--- config.mk ---
export PLATFORM = asap7
export DESIGN_NAME = rr_mux_arbiter
export DESIGN_NICKNAME = d
export VERILOG_FILES = /design/src/rtl/rr_mux_arbiter_pkg.sv /design/src/rtl/rr_mux_arbiter_mux_4x1.sv /design/src/rtl/rr_mux_arbiter.sv
export SDC_FILE = /design/constraint.sdc
export NUM_CORES = 1
export LEC_CHECK = 0
export BUFFER_PORTS_ARGS = -buffer_cell BUFx2_ASAP7_75t_R
export CORE_MARGIN = 1.2
export CORE_UTILIZATION = 46
export CORNER = WC
export CTS_CLUSTER_DIAMETER = 15
export DETAILED_ROUTE_END_ITERATION = 10
export PLACE_DENSITY = 0.71
export SYNTH_ARGS = -nofsm -noshare
export SYNTH_HDL_FRONTEND = slang
export SYNTH_HIERARCHICAL = 1
export SYNTH_MINIMUM_KEEP_SIZE = 0
export SYNTH_SLANG_ARGS = --single-unit
--- constraint.sdc ---
# times in ps, capacitances in fF
create_clock -name clk -period 950 [get_ports clk]
set_input_delay 190 -clock clk [delete_from_list [all_inputs] [get_ports clk]]
set_output_delay 190 -clock clk [all_outputs]
set_load 3 [all_outputs]
--- src/rtl/rr_mux_arbiter_pkg.sv ---
// Shared types, constants and the round-robin pick helper for rr_mux_arbiter.
package rr_mux_arbiter_pkg;

    localparam int NUM_REQ = 4;

    typedef enum logic {
        ST_IDLE = 1'b0,
        ST_BUSY = 1'b1
    } state_e;

    // Returns {found, index} of the first set req bit searching upward from last+1.
    // Offset 4 wraps to last itself, so the current owner is the lowest-priority candidate.
    function automatic logic [2:0] rr_pick(input logic [NUM_REQ-1:0] req, input logic [1:0] last);
        logic [1:0] idx;
        rr_pick = '0;
        for (int k = NUM_REQ; k >= 1; k--) begin
            idx = last + 2'(k);
            if (req[idx]) rr_pick = {1'b1, idx};
        end
    endfunction

endpackage

--- src/rtl/rr_mux_arbiter_mux_4x1.sv ---
// Single-bit 4:1 mux cell; {s0,s1} selects a..d.
module mux_4x1 (
    input  logic a,
    input  logic b,
    input  logic c,
    input  logic d,
    input  logic s0,
    input  logic s1,
    output logic y
);

    always_comb begin
        case ({s0, s1})
            2'b00:   y = a;
            2'b01:   y = b;
            2'b10:   y = c;
            default: y = d;
        endcase
    end

endmodule

--- src/rtl/rr_mux_arbiter.sv ---
// Round-robin arbiter owning a shared 4:1 mux datapath with bounded hold time.
// Optional RR_MUX_ARB_PARK_EN: park the mux select on index 0 while idle.
module rr_mux_arbiter
    import rr_mux_arbiter_pkg::*;
#(
    parameter int DATA_W   = 1,
    parameter int MAX_HOLD = 4,
    parameter int CNT_W    = 3
) (
    input  logic               clk,
    input  logic               rst,
    input  logic [NUM_REQ-1:0] req,
    input  logic [DATA_W-1:0]  d0,
    input  logic [DATA_W-1:0]  d1,
    input  logic [DATA_W-1:0]  d2,
    input  logic [DATA_W-1:0]  d3,
    output logic [NUM_REQ-1:0] gnt,
    output logic               s0,
    output logic               s1,
    output logic [DATA_W-1:0]  y,
    output logic               valid
);

    state_e             state_q, state_d;
    logic [NUM_REQ-1:0] gnt_q, gnt_d;
    logic [CNT_W-1:0]   cnt_q, cnt_d;
    logic [1:0]         last_q, last_d;
    logic [1:0]         sel_q, sel_d;

    logic [2:0] pick;
    logic       own_req;
    logic       expire;
    logic       grant_new;

    // last_q always equals the current owner while BUSY
    assign pick    = rr_pick(req, last_q);
    assign own_req = req[last_q];
    assign expire  = (cnt_q == CNT_W'(MAX_HOLD - 1));

    always_ff @(posedge clk) begin
        if (rst) begin
            state_q <= ST_IDLE;
            gnt_q   <= '0;
            cnt_q   <= '0;
            last_q  <= 2'd3;
            sel_q   <= 2'd0;
        end else begin
            state_q <= state_d;
            gnt_q   <= gnt_d;
            cnt_q   <= cnt_d;
            last_q  <= last_d;
            sel_q   <= sel_d;
        end
    end

    always_comb begin
        state_d = state_q;
        case (state_q)
            ST_IDLE: if (pick[2]) state_d = ST_BUSY;
            ST_BUSY: if (!own_req && !pick[2]) state_d = ST_IDLE;
            default: state_d = ST_IDLE;
        endcase
    end

    always_comb begin
        gnt_d  = gnt_q;
        cnt_d  = cnt_q;
        last_d = last_q;
        sel_d  = sel_q;
        grant_new = pick[2] && ((state_q == ST_IDLE) || !own_req || expire);
        if (grant_new) begin
            gnt_d  = NUM_REQ'(1) << pick[1:0];
            cnt_d  = '0;
            last_d = pick[1:0];
            sel_d  = pick[1:0];
        end else if (state_d == ST_IDLE) begin
            gnt_d = '0;
            cnt_d = '0;
`ifdef RR_MUX_ARB_PARK_EN
            sel_d = 2'd0;
`else
            sel_d = sel_q;
`endif
        end else begin
            cnt_d = cnt_q + CNT_W'(1);
        end
    end

    assign gnt   = gnt_q;
    assign valid = (state_q == ST_BUSY);
    assign s0    = sel_q[1];
    assign s1    = sel_q[0];

    for (genvar k = 0; k < DATA_W; k++) begin : g_mux
        mux_4x1 u_mux (
            .a  (d0[k]),
            .b  (d1[k]),
            .c  (d2[k]),
            .d  (d3[k]),
            .s0 (s0),
            .s1 (s1),
            .y  (y[k])
        );
    end

endmodule

; ---- Word level (Yosys, flattened, before mapping)
; Index checks and enable logic that the tools add are counted.
; W data, S select, Z words.
[totals]
register_bits = 12
out_inout_bits = 8
[classes]
n_addsub = 4
magnitude_cmp = 4
n_eq_ne = 4
n_shift = 1
n_mux = 18
n_bitwise = 2
reduce_logical = 8
[ops]
columns = op, n
row1 = $lt A2 B3 Y1 const B, 4
row2 = $mux W3, 4
row3 = $bmux W1 S2, 4
row4 = $mux W4, 2
row5 = $mux W1, 6
row6 = $add A2 B2 Y2 const B, 2
row7 = $shl A1 B2 Y4 const A, 1
row8 = $add A3 B1 Y3 const B, 1
row9 = $eq A3 B2 Y1 const B, 1
row10 = $pmux W1 S3, 1
row11 = $reduce_or A3 Y1, 1
row12 = $add A2 B1 Y2 const B, 1
row13 = $eq A2 B1 Y1 const B, 1
row14 = $eq A2 B2 Y1 const B, 1
row15 = $logic_and A1 B1 Y1, 2
row16 = $logic_not A1 Y1, 2
row17 = $logic_not A2 Y1, 1
row18 = $logic_or A1 B1 Y1, 2
row19 = $ne A2 B1 Y1 const B, 1
row20 = $not A1 Y1, 2
row21 = $pmux W1 S2, 1

; ---- Logic depth before layout (Yosys ltp)
; Gate-level depths: netlist of the first run.
[logic_depth]
word_depth = 12
depth_mapped = 7
depth_no_buf = 5

; ---- Cells and area by module
; Netlist of the first run, hierarchy kept.
[modules_own_cells]
columns = module, instances, cells_each, area_per_inst_um2, seq_area_each_um2
row1 = rr_mux_arbiter, 1, 76, 9.360, 3.499
row2 = mux_4x1, 1, 8, 0.685, 0.000

; ---- Worst setup path before layout of the first run
; No wires, ideal clock.
[synth_path]
path_type = in2out
from = input port d2
to = output port y
arrival_ps = 282.4
required_time_ps = 760.0
setup_slack_ps = 477.6
cell_stages = 3
n_path_buf = 0
cell_sequence = NAND2x1 > OA211x2 > NOR2x2
[synth_via]
elab_chain_len = 1
[synth_rtl]
columns = element, line_no
row1 = from (decl), rr_mux_arbiter.sv:15  ; input logic [DATA_W-1:0] d2,
row2 = $pmux W1 S3, rr_mux_arbiter_mux_4x1.sv:13  ; case ({s0, s1})
row3 = to (decl), rr_mux_arbiter.sv:20  ; output logic [DATA_W-1:0] y,
; No other way between the ends.

; ---- Final worst setup path of the first run
; Same ends and word-level chain as after synthesis.

==> impl_metrics.env, run 1 <==
export IMPL_status="complete, no violations"
export IMPL_syn_area_sq_um=10.05
export IMPL_vdd_drop_max_v=0.0009916
export IMPL_clk_latency_ps=60
export IMPL_intPower_mw=0.02306
export IMPL_row_count=16
export IMPL_syn_instance_count=84
export IMPL_seq_area_sq_um=3.499
export IMPL_dr_first_iter_drc_count=18
export IMPL_drc=0
export IMPL_tightest_slew_ps=109.6
export IMPL_mostFrequentLayoutCells="BUFx2 (20), INVx1 (17), DFFHQNx1 (12)"
export IMPL_cts_made_buffers=3
export IMPL_cts_hold_buf=0
export IMPL_slew_headroom_pct=65.74
export IMPL_multi_input_area_sq_um=5.016
export IMPL_io_buffers=17
export IMPL_crit_type="in2out"
export IMPL_fp_dieArea_sq_um=50.03
export IMPL_cts_num_sinks=12
export IMPL_rsz0062_at_grt="no"
export IMPL_finalSetupTns_ps=0
export IMPL_dp_hpwl_microns=128
export IMPL_cts_tree="built"
export IMPL_vias_per_cell=5.323
export IMPL_clockRootBuffer="BUFx2"
export IMPL_design_area_sq_um=11.82
export IMPL_power_density_mw_per_mm2=2871
export IMPL_start_kind="input port"
export IMPL_ant_nets=0
export IMPL_placed_area_sq_um=11.49
export IMPL_hp_class="reg2reg"
export IMPL_die_w_microns=7.073
export IMPL_ys_types=23
export IMPL_synth_seq_cells=12
export IMPL_finalHoldViolCount=0
export IMPL_p_leak_nw=125.3
export IMPL_crit_required_ps=760
export IMPL_syn_avg_cell_area_sq_um=0.1196
export IMPL_yosysWarnings=33
export IMPL_routed_wl_microns=155
export IMPL_nets=109
export IMPL_grt_pass1_vias=648
export IMPL_initial_core_util_pct=50.66
export IMPL_fin_crit_sh_pct=55.18
export IMPL_fin_util_pct=59.63
export IMPL_clkTransAtPathRegs_ps=35
export IMPL_finalSetupViolCount=0
export IMPL_syn_nets=94
export IMPL_power_frac_seq_pct=44.2
export IMPL_dpl_worst_slack_ps=424.8
export IMPL_htreeDepth=1
export IMPL_cp_end_kind="output port"
export IMPL_track_usage_pct=4.191
export IMPL_area_growth_pct=17.70
export IMPL_nFillCells=117
export IMPL_dp_cells=126
export IMPL_synth_seq_area_share_pct=34.83
export IMPL_switching_share_pct=31.71
export IMPL_grt_pass1_wl_microns=264
export IMPL_vias=692
export IMPL_cp_arrival_ps=334
export IMPL_crit_fanout=1
export IMPL_power_frac_comb_pct=32.7
export IMPL_p_switching_mw=0.01077
export IMPL_coreArea_sq_um=19.83
export IMPL_cts_resized_gates=0
export IMPL_drv_slew=0
export IMPL_io_pins=18
export IMPL_cts_buffer_depth=2
export IMPL_dr_pass1_iters=2
export IMPL_final_common_cell="BUFx2"
export IMPL_cap_violations=0
export IMPL_fmax_mhz=1907
export IMPL_stdcell_count=130
export IMPL_finalCriticalPeriod_ps=524.3
export IMPL_grt_max_degree=12
export IMPL_gp_congestion=0.4545
export IMPL_diodes=0
export IMPL_postCtsSetupBuffers=0
export IMPL_avgRoutedWirePerCell_microns=1.192
export IMPL_skew_ps=4.644
export IMPL_p_clk_share_pct=23.0
export IMPL_gr_total_overflow=0
export IMPL_setup_ws_ps=425.7
export IMPL_drive_gt1_share_pct=41.84
export IMPL_die_y_microns=7.073
-- layer usage --
layer  vias to the layer above  global-route usage, %  wire [microns]  part of all wire (%)
M1                         300                      -               -                     -
M5                           0                  2.650              10                   6.5
M4                          12                  2.417              12                   7.7
M3                          32                  7.471              69                    45
M6                           0                      0               0                     0
M7                           -                      0               0                     0
M2                         348                  8.254              62                    40
-- synthesized netlist by cell type --
library cell / instances / area, sq um
NAND2x1: 7 / 0.6124
OA21x2: 3 / 0.3062
BUFx6f: 2 / 0.2916
OR3x1: 4 / 0.3499
NOR2x1: 5 / 0.4374
NOR2x2: 2 / 0.2916
INVx1: 17 / 0.7436
AOI21x1: 1 / 0.1166
AO21x1: 1 / 0.08748
DFFHQNx1: 12 / 3.499
OAI21x1: 1 / 0.1166
AOI22x1: 1 / 0.1458
BUFx3: 5 / 0.4374
OR4x1: 1 / 0.1021
INVx2: 1 / 0.05832
OAI22x1: 1 / 0.1458
OA211x2: 6 / 0.6998
AO221x1: 1 / 0.1458
AND3x1: 1 / 0.08748
XOR2x2: 1 / 0.1604
AO32x1: 4 / 0.4666
AND2x2: 6 / 0.5249
OA31x2: 1 / 0.2187
-- stage by stage --
stage               hold slack [ps]  power [mW]
CTS                           95.32     0.03419
global route                  98.89     0.03525
global placement              94.56     0.02655
finish                        94.15     0.03395
floorplan                     106.7     0.02538
detailed placement            95.38     0.02666
-- cell families after synthesis --
kind of cell | count (synthesis) | share of synthesized area [%]
AND/OR/NAND/NOR | 26 | 23.95
XOR/XNOR | 1 | 1.597
flip-flops | 12 | 34.83
buffers and inverters | 25 | 15.24
AO/OA/AOI/OAI | 20 | 24.38
-- worst paths after layout --
kind | startpoint | end | slack [ps] | cells after the start
setup / recovery | d2 | y | 426 | 5
hold / removal | gnt[3] | gnt[3] | 94 | 2
setup reg to reg | last_q[0] | sel_q[1] | 583 | 5
hold reg to reg | gnt[3] | gnt[3] | 94 | 2
-- registers in the layout, indices dropped and copies added (netlist names) --
name    count
last_q      2
cnt_q       3
sel_q       2
gnt         4
valid       1
-- power groups by stage --
stage | sequential (mW) | clock, mW | combinational [mW]
floorplan | 0.0150 | 0 | 0.0104
global placement | 0.0154 | 0 | 0.0111
detailed placement | 0.0154 | 0 | 0.0112
CTS | 0.0150 | 0.00796 | 0.0112
global route | 0.0151 | 0.00833 | 0.0118
finish | 0.0150 | 0.00782 | 0.0111
-- critical path, stage by stage --
cell     delay (ps)
BUFx2            21
NAND2x1          12
OA211x2          60
NOR2x2           16
BUFx2            35
-- final cells by class --
| class | count | area share (%) |
|---|---|---|
| multi-input cells | 47 | 42.42 |
| flip-flops and latches | 12 | 29.59 |
| repair buffers | 17 | 10.48 |
| well taps | 32 | 7.891 |
| inverters | 18 | 6.782 |
| clock buffers | 4 | 2.836 |
(Power assumes the default switching activity.)
==> run 2, diff against run 1 <==
--- a/config.mk
+++ b/config.mk
@@ -11,7 +11,7 @@
 export CORNER = WC
 export CTS_CLUSTER_DIAMETER = 15
 export DETAILED_ROUTE_END_ITERATION = 10
-export PLACE_DENSITY = 0.71
+export PLACE_DENSITY = 0.73
 export SYNTH_ARGS = -nofsm -noshare
 export SYNTH_HDL_FRONTEND = slang
 export SYNTH_HIERARCHICAL = 1
==> constraint.sdc (replaced) <==
# times in ps, capacitances in fF
create_clock -name clk -period 420 [get_ports clk]
set_input_delay 84 -clock clk [delete_from_list [all_inputs] [get_ports clk]]
set_output_delay 84 -clock clk [all_outputs]
set_load 3 [all_outputs]
==> run 2 against run 1 <==
Combinational power rose by 130%. Die area is the same. Wire length rose by 5.2%. Global-route usage grew 0.13 points. Via count increased by 1.7%. Critical endpoint unchanged. Total power rose by 130%. Design area grew 0.12%. Clock skew fell by 0.59 ps. Hold slack worse by 17 ps. Non-clock buffer count unchanged. Clock power rose by 130%. Critical path depth stayed put.
==> impl_metrics.env, run 2 (synthesis results as in run 1) <==
export IMPL_dp_hpwl_microns=136.5
export IMPL_finalSetupViolCount=0
export IMPL_fin_crit_sh_pct=93.97
export IMPL_diodes=0
export IMPL_p_leak_nw=126.0
export IMPL_cts_made_buffers=3
export IMPL_design_area_sq_um=11.84
export IMPL_ant_nets=0
export IMPL_setup_ws_ps=25.31
export IMPL_dr_pass1_iters=2
export IMPL_crit_type="reg2out"
export IMPL_cap_violations=0
export IMPL_cts_num_sinks=12
export IMPL_io_pins=18
export IMPL_dr_first_iter_drc_count=36
export IMPL_io_buffers=17
export IMPL_final_common_cell="BUFx2"
export IMPL_cts_buffer_depth=2
export IMPL_placed_area_sq_um=11.49
export IMPL_largest_reg_flops=4
export IMPL_power_density_mw_per_mm2=6511
export IMPL_finalHoldViolCount=0
export IMPL_nFillCells=127
export IMPL_routed_wl_microns=163
export IMPL_track_usage_pct=4.323
export IMPL_drc=0
export IMPL_p_clk_share_pct=23.2
export IMPL_tightest_slew_ps=108.6
export IMPL_grt_pass1_wl_microns=273
export IMPL_row_count=16
export IMPL_avgRoutedWirePerCell_microns=1.254
export IMPL_r2r_slack_ps=50
export IMPL_grt_max_degree=12
export IMPL_cts_tree="built"
export IMPL_vias_per_cell=5.415
export IMPL_fin_util_pct=59.71
export IMPL_fp_dieArea_sq_um=50.03
export IMPL_skew_ps=4.054
export IMPL_power_frac_comb_pct=32.7
export IMPL_cts_hold_buf=0
export IMPL_slew_headroom_pct=66.08
export IMPL_cp_arrival_ps=311
export IMPL_coreArea_sq_um=19.83
export IMPL_drive_gt1_share_pct=42.86
export IMPL_grt_pass1_vias=684
export IMPL_clkTransAtPathRegs_ps=36
export IMPL_crit_required_ps=336
export IMPL_htreeDepth=1
export IMPL_stdcell_count=130
export IMPL_vias=704
export IMPL_area_growth_pct=17.85
export IMPL_clk_latency_ps=60
export IMPL_vdd_drop_max_v=0.002023
export IMPL_power_frac_seq_pct=44.0
export IMPL_gp_congestion=0.4825
export IMPL_switching_share_pct=32.15
export IMPL_drv_slew=0
export IMPL_cp_end_kind="output port"
export IMPL_dp_cells=126
export IMPL_finalSetupTns_ps=0
export IMPL_die_y_microns=7.073
export IMPL_clockRootBuffer="BUFx2"
export IMPL_gr_total_overflow=0
export IMPL_rsz0062_at_grt="no"
export IMPL_finalCriticalPeriod_ps=394.7
export IMPL_start_kind="flip-flop"
export IMPL_intPower_mw=0.05217
export IMPL_hp_class="in2reg"
export IMPL_dpl_worst_slack_ps=52.39
export IMPL_mostFrequentLayoutCells="BUFx2 (20), INVx1 (16), DFFHQNx1 (12)"
export IMPL_fmax_mhz=2534
export IMPL_die_w_microns=7.073
export IMPL_nets=109
export IMPL_p_switching_mw=0.02478
export IMPL_status="complete, no violations"
export IMPL_initial_core_util_pct=50.66
export IMPL_crit_fanout=5
## run 2: critical path, stage by stage (launching register included)
cell and delay (ps):
DFFHQNx1 95, INVx2 30, NAND2x1 16, OA211x2 58, NOR2x2 16, BUFx2 35
## run 2: worst paths after layout
path | to | start | cells past startpoint
worst max-delay path | y | sel_q[1] | 5
worst min-delay path | last_q[1] | rst | 2
worst min register to register | gnt[1] | gnt[1] | 2
worst max register to register | sel_q[1] | last_q[0] | 5
## run 2: power by group through the flow
stage | Sequential, mW | Clock, mW | Combinational, mW
after floorplan | 0.0339 | 0 | 0.0233
after global placement | 0.0348 | 0 | 0.0252
after detailed placement | 0.0349 | 0 | 0.0254
after CTS | 0.0339 | 0.0181 | 0.0255
after global routing | 0.0341 | 0.0191 | 0.0269
final | 0.0339 | 0.0179 | 0.0252
## run 2: routing by layer
metal  GRT usage, %  vias up  routed length, microns
M1                -      300                       -
M2            8.112      362                      59
M3            8.365       30                      77
M4            1.500       12                      11
M5            3.333        0                      14
M6                0        0                       0
M7                0        -                       0
## run 2: area by class of cell
cell class	instances	area, sq um	share of cell area, %
clock buffer	4	0.3353	2.833
sequential	12	3.499	29.56
tap	32	0.9331	7.882
inverter	18	0.8165	6.897
multi-input combinational	47	5.016	42.36
timing repair buffer	17	1.239	10.47
## run 2: what timing repair did
item,CTS,global route
resized for setup,0,1
setup endpoints to repair,0,1
setup buffers,0,0
hold endpoints to repair,0,0
## run 2: per-stage QoR
step | power, mW | hold slack [ps]
finish | 0.07708 | 77.47
floorplan | 0.05725 | 106.7
detailed placement | 0.06029 | 95.16
global placement | 0.06001 | 95.32
global route | 0.08014 | 75.56
CTS | 0.07745 | 77.29
==> run 3, diff against run 2 <==
--- a/config.mk
+++ b/config.mk
@@ -6,12 +6,15 @@
 export NUM_CORES = 1
 export LEC_CHECK = 0
 export BUFFER_PORTS_ARGS = -buffer_cell BUFx2_ASAP7_75t_R
+export CELL_PAD_IN_SITES_DETAIL_PLACEMENT = 1
+export CELL_PAD_IN_SITES_GLOBAL_PLACEMENT = 1
 export CORE_MARGIN = 1.2
-export CORE_UTILIZATION = 46
+export CORE_UTILIZATION = 36
 export CORNER = WC
 export CTS_CLUSTER_DIAMETER = 15
 export DETAILED_ROUTE_END_ITERATION = 10
-export PLACE_DENSITY = 0.73
+export PLACE_DENSITY_LB_ADDON = 0.1
+export SLEW_MARGIN = 20
 export SYNTH_ARGS = -nofsm -noshare
 export SYNTH_HDL_FRONTEND = slang
 export SYNTH_HIERARCHICAL = 1
==> run 3 against run 2 <==
Count of clock-buffer cells in the layout unchanged. Combinational power up 3%. Clock skew about the same. Sequential power down 1%. Final cell count up 5.4%. Global-route usage down 0.50 points. Critical path type unchanged. Critical path depth unchanged.
==> impl_metrics.env, run 3 (synthesis results as in run 1) <==
export IMPL_power_frac_seq_pct=43.3
export IMPL_ant_nets=0
export IMPL_die_w_microns=7.682
export IMPL_drv_slew=0
export IMPL_gp_congestion=0.4485
export IMPL_crit_type="reg2out"
export IMPL_io_pins=18
export IMPL_crit_fanout=5
export IMPL_p_clk_share_pct=23.0
export IMPL_status="complete, no violations"
export IMPL_critPathMaxStageDelay_ps=96
export IMPL_cp_top_family="flip-flops"
export IMPL_finalSetupTns_ps=0
export IMPL_finalSetupViolCount=0
export IMPL_final_common_cell="BUFx2"
export IMPL_grt_max_degree=12
export IMPL_nets=110
export IMPL_cts_made_buffers=3
export IMPL_io_buffers=17
export IMPL_worstReg2RegEnd="sel_q[1]"
export IMPL_postCtsSetupBuffers=0
export IMPL_area_growth_pct=20.31
export IMPL_fin_util_pct=44.98
export IMPL_dr_pass1_iters=2
export IMPL_drive_gt1_share_pct=43.43
export IMPL_cap_violations=0
export IMPL_initial_core_util_pct=37.39
export IMPL_row_count=19
export IMPL_r2r_start="last_q[0]"
export IMPL_power_frac_comb_pct=33.6
export IMPL_cp_end_kind="output port"
export IMPL_start_kind="flip-flop"
export IMPL_crit_required_ps=336
export IMPL_intPower_mw=0.05246
export IMPL_coreArea_sq_um=26.87
export IMPL_die_y_microns=7.682
export IMPL_grt_pass1_vias=730
export IMPL_cts_resized_gates=0
export IMPL_holdPathStages=2
export IMPL_cts_buffer_depth=2
export IMPL_tightest_slew_ps=103.9
export IMPL_cts_num_sinks=12
export IMPL_cts_hold_buf=0
export IMPL_htreeDepth=1
export IMPL_whs_ps=79.80
export IMPL_dpl_worst_slack_ps=54.30
export IMPL_slew_headroom_pct=67.53
export IMPL_design_area_sq_um=12.09
export IMPL_diodes=0
export IMPL_crit_chain="INVx2, NAND2x1, OA211x2, NOR2x2, BUFx2"
export IMPL_finalHoldViolCount=0
export IMPL_finalCriticalPeriod_ps=396.5
export IMPL_p_switching_mw=0.02476
export IMPL_setup_ws_ps=23.48
export IMPL_power_total_mw=0.07734
export IMPL_clockRootBuffer="BUFx2"
export IMPL_track_usage_pct=3.822
export IMPL_hp_start="rst"
export IMPL_dp_hpwl_microns=141.4
export IMPL_stdcell_count=137
export IMPL_switching_share_pct=32.01
export IMPL_rsz0062_at_grt="no"
export IMPL_routed_wl_microns=163
export IMPL_fmax_mhz=2522
export IMPL_gr_total_overflow=0
export IMPL_avgRoutedWirePerCell_microns=1.190
export IMPL_placed_area_sq_um=11.74
export IMPL_power_density_mw_per_mm2=6399
export IMPL_clkTransAtPathRegs_ps=35
export IMPL_drc=0
export IMPL_cts_tree="built"
export IMPL_crit_start="sel_q[1]"
export IMPL_cpMaxStageDelayCell="DFFHQNx1"
export IMPL_cp_arrival_ps=313
export IMPL_r2r_slack_ps=54
export IMPL_dp_cells=133
export IMPL_fin_crit_sh_pct=94.41
export IMPL_p_leak_nw=127.3
export IMPL_largest_reg_flops=4
export IMPL_vdd_drop_max_v=0.002706
export IMPL_skew_ps=4.104
export IMPL_dr_first_iter_drc_count=14
export IMPL_vias_per_cell=5.051
export IMPL_hp_class="in2reg"
export IMPL_r2r_cells=5
export IMPL_mostFrequentLayoutCells="BUFx2 (21), INVx1 (16), DFFHQNx1 (12)"
export IMPL_fp_dieArea_sq_um=59.01
export IMPL_holdPathEnd="last_q[1]"
export IMPL_grt_pass1_wl_microns=291
export IMPL_path_buf_inv=2
export IMPL_clk_latency_ps=60
export IMPL_vias=692
-- run 3: changes by cell type in the layout (fill, tap and decap cells not counted) --
cell / change
BUFx2: +1
-- run 3: per-layer routing --
metal  global-route usage (%)  wire length (microns)  share of wire, %
M7                          0                      0                 0
M6                          0                      0                 0
M5                      1.087                      9               5.5
M4                      2.260                      9               5.5
M3                      7.258                     75                46
M2                      8.103                     69                42
-- run 3: worst max path at each step --
stage | slack (ps) | to | cells past startpoint
2_1_floorplan | 71 | cnt_q[2] | 6
5_1_grt | 8 | y | 5
6_report | 23 | y | 5
3_5_place_dp | 54 | sel_q[1] | 5
3_3_place_gp | 58 | sel_q[1] | 5
4_1_cts | 9 | y | 5
-- run 3: power by group through the flow --
stage	Combinational, mW	Clock [mW]	Sequential (mW)
3_5_place_dp	0.0263	0	0.0345
6_report	0.0260	0.0178	0.0335
4_1_cts	0.0264	0.0181	0.0335
3_3_place_gp	0.0262	0	0.0346
2_1_floorplan	0.0233	0	0.0339
5_1_grt	0.0277	0.0197	0.0337
-- run 3: layout make-up --
| type | instances | area [sq um] |
|---|---|---|
| fill | 196 | 14.78 |
| multi-input combinational | 47 | 5.016 |
| sequential | 12 | 3.499 |
| timing repair buffer | 18 | 1.312 |
| tap | 38 | 1.108 |
| inverter | 18 | 0.8165 |
| clock buffer | 4 | 0.3353 |
